===== config.mk =====
export PLATFORM = asap7
export DESIGN_NAME = dualmem_port_arbiter
export DESIGN_NICKNAME = d
export VERILOG_FILES = /design/src/rtl/dualmem_port_arbiter.sv
export SDC_FILE = /design/constraint.sdc
export NUM_CORES = 1
export LEC_CHECK = 0
export BUFFER_PORTS_ARGS = -buffer_cell BUFx4_ASAP7_75t_R
export CAP_MARGIN = 20
export CORE_MARGIN = 2
export CORE_UTILIZATION = 24
export CORNER = TC
export CTS_BUF_LIST = BUFx8_ASAP7_75t_R
export CTS_CLUSTER_SIZE = 8
export DETAILED_ROUTE_END_ITERATION = 10
export GPL_TIMING_DRIVEN = 0
export PLACE_DENSITY = 0.88
export SLEW_MARGIN = 0
export SYNTH_ARGS = -nofsm -noshare
export SYNTH_HDL_FRONTEND = slang
export SYNTH_SLANG_ARGS = --single-unit

===== constraint.sdc =====
# times in ps, capacitances in fF
create_clock -name clk -period 218 [get_ports clk]
set_clock_uncertainty 20 [all_clocks]
set_input_delay 10.9 -clock clk [delete_from_list [all_inputs] [get_ports clk]]
set_output_delay 10.9 -clock clk [all_outputs]
set_load 3 [all_outputs]

===== src/rtl/dualmem_port_arbiter.sv =====
// Round-robin arbiter sharing one port of the 2048x64 byte-writable scratch RAM between two requesters.
// Optional per-requester/conflict performance counters are built when DUALMEM_ARB_PERF_EN is defined.
module dualmem_port_arbiter #(
  parameter int AW   = 11,
  parameter int DW   = 64,
  parameter int NREQ = 2
) (
  input  logic                           clk,
  input  logic                           rstn,
  input  logic [NREQ-1:0]                req_i,
  input  logic [NREQ-1:0]                we_i,
  input  logic [NREQ-1:0][DW/8-1:0]      be_i,
  input  logic [NREQ-1:0][AW-1:0]        addr_i,
  input  logic [NREQ-1:0][DW-1:0]        wdata_i,
  output logic [NREQ-1:0]                gnt_o,
  output logic [NREQ-1:0]                rvalid_o,
  output logic [DW-1:0]                  rdata_o,
  output logic [DW/8-1:0]                mem_en_o,
  output logic [DW/8-1:0]                mem_we_o,
  output logic [AW-1:0]                  mem_addr_o,
  output logic [DW-1:0]                  mem_wdata_o,
  input  logic [DW-1:0]                  mem_rdata_i
`ifdef DUALMEM_ARB_PERF_EN
  ,
  input  logic                           perf_clr_i,
  output logic [31:0]                    perf_gnt0_o,
  output logic [31:0]                    perf_gnt1_o,
  output logic [31:0]                    perf_conflict_o
`endif
);

  // Handshake: a requester holds req/we/be/addr/wdata stable until the cycle
  // where req_i[n] & gnt_o[n]; that cycle is the accept. Reads return rvalid_o[n]
  // for exactly one cycle, one cycle after the accept; writes have no response.

  logic last;     // index granted most recently; 1 out of reset so requester 0 wins first
  logic accept;
  logic win;

  always_comb begin
    gnt_o = '0;
    unique case (req_i)
      2'b01:   gnt_o = 2'b01;
      2'b10:   gnt_o = 2'b10;
      2'b11:   gnt_o = last ? 2'b01 : 2'b10;
      default: gnt_o = '0;
    endcase
  end

  assign accept = |gnt_o;
  assign win    = gnt_o[1];

  // A write with be=0 still drives en=0, so the slot is used but nothing changes.
  always_comb begin
    mem_en_o    = '0;
    mem_we_o    = '0;
    mem_addr_o  = '0;
    mem_wdata_o = '0;
    if (accept) begin
      mem_addr_o  = addr_i[win];
      mem_wdata_o = wdata_i[win];
      if (we_i[win]) begin
        mem_en_o = be_i[win];
        mem_we_o = be_i[win];
      end else begin
        mem_en_o = '1;
      end
    end
  end

  always_ff @(posedge clk or negedge rstn) begin
    if (!rstn) begin
      last     <= 1'b1;
      rvalid_o <= '0;
    end else begin
      if (accept) last <= win;
      rvalid_o <= gnt_o & ~we_i;
    end
  end

  // The RAM registers its output, so the data lines up with rvalid_o as-is.
  assign rdata_o = mem_rdata_i;

`ifdef DUALMEM_ARB_PERF_EN
  logic [31:0] cnt_gnt0;
  logic [31:0] cnt_gnt1;
  logic [31:0] cnt_conflict;

  always_ff @(posedge clk or negedge rstn) begin
    if (!rstn) begin
      cnt_gnt0     <= '0;
      cnt_gnt1     <= '0;
      cnt_conflict <= '0;
    end else if (perf_clr_i) begin
      cnt_gnt0     <= '0;
      cnt_gnt1     <= '0;
      cnt_conflict <= '0;
    end else begin
      if (gnt_o[0] && (cnt_gnt0 != 32'hFFFF_FFFF)) cnt_gnt0 <= cnt_gnt0 + 32'd1;
      if (gnt_o[1] && (cnt_gnt1 != 32'hFFFF_FFFF)) cnt_gnt1 <= cnt_gnt1 + 32'd1;
      if ((req_i == 2'b11) && (cnt_conflict != 32'hFFFF_FFFF))
        cnt_conflict <= cnt_conflict + 32'd1;
    end
  end

  assign perf_gnt0_o     = cnt_gnt0;
  assign perf_gnt1_o     = cnt_gnt1;
  assign perf_conflict_o = cnt_conflict;
`endif

endmodule

==> results.md <==
- Outcome: finished with violations
- Failing checks: setup timing
- Register area share after synthesis: 4.95%
- Crit start category: flip-flop
- M3 track demand over resource: 22.4%
- Post-synthesis average cell area: 0.0978 um2
- Setup ws final: -70.7 ps
- Final Net Count: 822
- Commonest non-fill, non-tap cell in the layout: BUFx4
- Die area: 190 um2
- Iteration count of the initial detailed-routing pass: 3
- Netlist cell types: 17
- Routed wire length: 2130 um
- Pleak: 74.6 nW
- Number of vias per cell: 6.80
- Core box area: 91.9 um2
- WL per Instance: 3.25 um
- Worst r2r dst: rvalid_o[0]
- GPL Wtd Cong: 0.646
- Remaining antenna violation count: 0
- Area leader, netlist: AO32x1
- IO buf count: 329
- Register area: 1.14 um2
- R2R setup slack: -24 ps
- Cell mode on critical path: BUFx12f
- CP max FO: 6
- Clk pin slew, worst setup/hold paths: 9 ps
- Mapped Area: 23.0 um2
- Hold_sp: we_i[0]
- Row cnt: 35
- Global Route M2 Usage: 18.1%
- Area grow syn2layout: 192%
- Root buf cell: BUFx8
- Fin crit period: 289 ps
- Final setup vio count: 96
- I/O Pins: 395
- Grt peak-use layer: M3
- Worst R2R Start: last
- Critical path type: flip-flop to output port
- All-Layer GR Usage: 12.5%
- Share of layout cells above drive strength 1: 82.1%
- GRT M4 Usage: 12.4%
- CTS tree: done
- VDD IR max: 0.00258 V
- Cell Pwr Density: 8590 nW/um2
- DRC viols: 0
- Hold path cells: 3
- Multi-input logic area: 14.5 um2
- Filler cells: 411
- Top cell type's share of synthesized area: 38.6%
- Max Clock Freq: 3.46 GHz
- Critical Path RT: 187 ps
- CP peak stage delay: 66 ps
- Most frequent cells in the layout: BUFx4, BUFx6f, BUFx2
- Crit path buffers/inverters: 4
- First-pass GRT wire length: 2920 um
- Final hold viol count: 0
- Max Buffers Root-to-Sink: 2
- First DRT Iteration DRCs: 123
- Arrival time at the worst endpoint: 258 ps
- FF+latch count, synth: 3
- CP Cell Sequence: OAI21x1 -> INVx3 -> BUFx12f -> BUFx12f -> AO32x1 -> BUFx6f
- Synth Instances: 235
- Starting Density: 25.0%
- Max_slew headroom: 78.3%
- Crit path max-delay family: buffers and inverters
- Hold endpoint: rvalid_o[0]
- Diodes inserted: 0
- Grt total ovfl: 0
- Unrepaired setup endpoints after global routing: yes
- Part of the cycle the worst path needs: 132%
- DP HPWL: 1850 um
- Crit. End Element: output port
- Setup TNS: -6155 ps
- R2r worst-path depth: 6
- Height of the die: 13.8 um
- Slew @ Worst Pin: 69.5 ps
- Clock Latency Late Sink: 40 ps
- Hold Path Class: input port to flip-flop
- Max cap viols: 0
- Yosys warnings: 1
- Worst path slowest cell: DFFASRHQNx1
- CTS sink count: 3
- Num CTS Buffers: 3
- Die X: 13.8 um
- Vias post-DR: 4453
- Max-slew violation count: 0
- Vias in the first global route: 4277
- Final hold slack: 5.74 ps
- Largest net degree at the start of global routing: 11
- Main area contributors after synthesis: AO32x1, BUFx2, AND2x2, OR3x1, BUFx6f
- CTS H-Tree Depth: 1
[metrics by stage]
step           instances  worst slack, ps  instance area, um2  util, %  power, W
2_1_floorplan        237            -19.4                23.6        -  0.000214
3_3_place_gp         636            -58.2                59.2     64.5  0.000435
3_5_place_dp         636            -60.9                59.2     64.5  0.000438
4_1_cts              653            -70.3                66.5     72.4  0.000571
5_1_grt              655            -77.5                67.0     73.0  0.000592
6_report             655            -70.7                67.0     73.0  0.000576
[where the power goes]
| group | switching, W | leakage (nW) | internal (W) |
|---|---|---|---|
| Sequential | 0.000000994 | 0.489 | 0.0000137 |
| Clock | 0.0000103 | 0.742 | 0.0000470 |
| Combinational | 0.000193 | 73.4 | 0.000311 |
| Total | 0.000204 | 74.6 | 0.000371 |
[worst max-delay path by stage]
stage | from | to | depth (start not counted)
after global placement | last | mem_wdata_o[31] | 6
after CTS | last | mem_wdata_o[8] | 6
final | last | mem_wdata_o[50] | 6
after global routing | last | mem_wdata_o[50] | 6
after floorplan | last | mem_addr_o[0] | 5
after detailed placement | last | mem_en_o[1] | 6
[flip-flops by register name, summed over array words and instances (netlist names)]
register,count
rvalid_o,2
last,1
[per-layer routing]
metal | vias up | routed length [um]
M7 | - | 0
M6 | 0 | 0
M5 | 0 | 303
M4 | 258 | 430
M3 | 591 | 849
M2 | 2041 | 543
M1 | 1563 | -
[worst register-to-register path: stages, from the launching register on]
cell	delay, ps
DFFASRHQNx1	66
BUFx3	28
NAND2x2	21
BUFx6f	28
BUFx6f	20
BUFx6f	16
AND3x1	24
[cell usage after synthesis]
master,n
DFFASRHQNx1,3
NAND2x1,1
AO32x1,76
AND2x2,18
INVx3,1
OR3x1,16
INVx2,1
BUFx3,1
BUFx12f,1
BUFx6f,8
OAI21x1,2
INVx1,4
AND3x1,9
OA21x2,8
OR2x2,1
BUFx2,84
TIEHIx1,1
[kinds of logic after synthesis]
kind of cell | after synthesis | synth area share [%]
simple gates | 45 | 17.1
compound gates | 86 | 43.1
flops | 3 | 4.95
other cells | 1 | 0.190
buf+inv | 100 | 34.6
[final cells by class]
type | count | share of cell area [%]
tap | 70 | 3.04
multi-input combinational | 131 | 21.6
timing repair buffer | 345 | 59.0
buffer | 93 | 13.2
clock inverter | 1 | 0.0652
inverter | 6 | 0.457
clock buffer | 3 | 0.783
tie | 3 | 0.196
sequential | 3 | 1.70
[timing repair]
action	in CTS	in global routing
endpoints found under the hold margin	4	0
setup buffers	7	1
resized for setup	212	11
hold buffers	5	0
endpoints found under the setup margin	95	96
gates cloned	2	1
pin swaps	12	9
(Power assumes the default switching activity.)
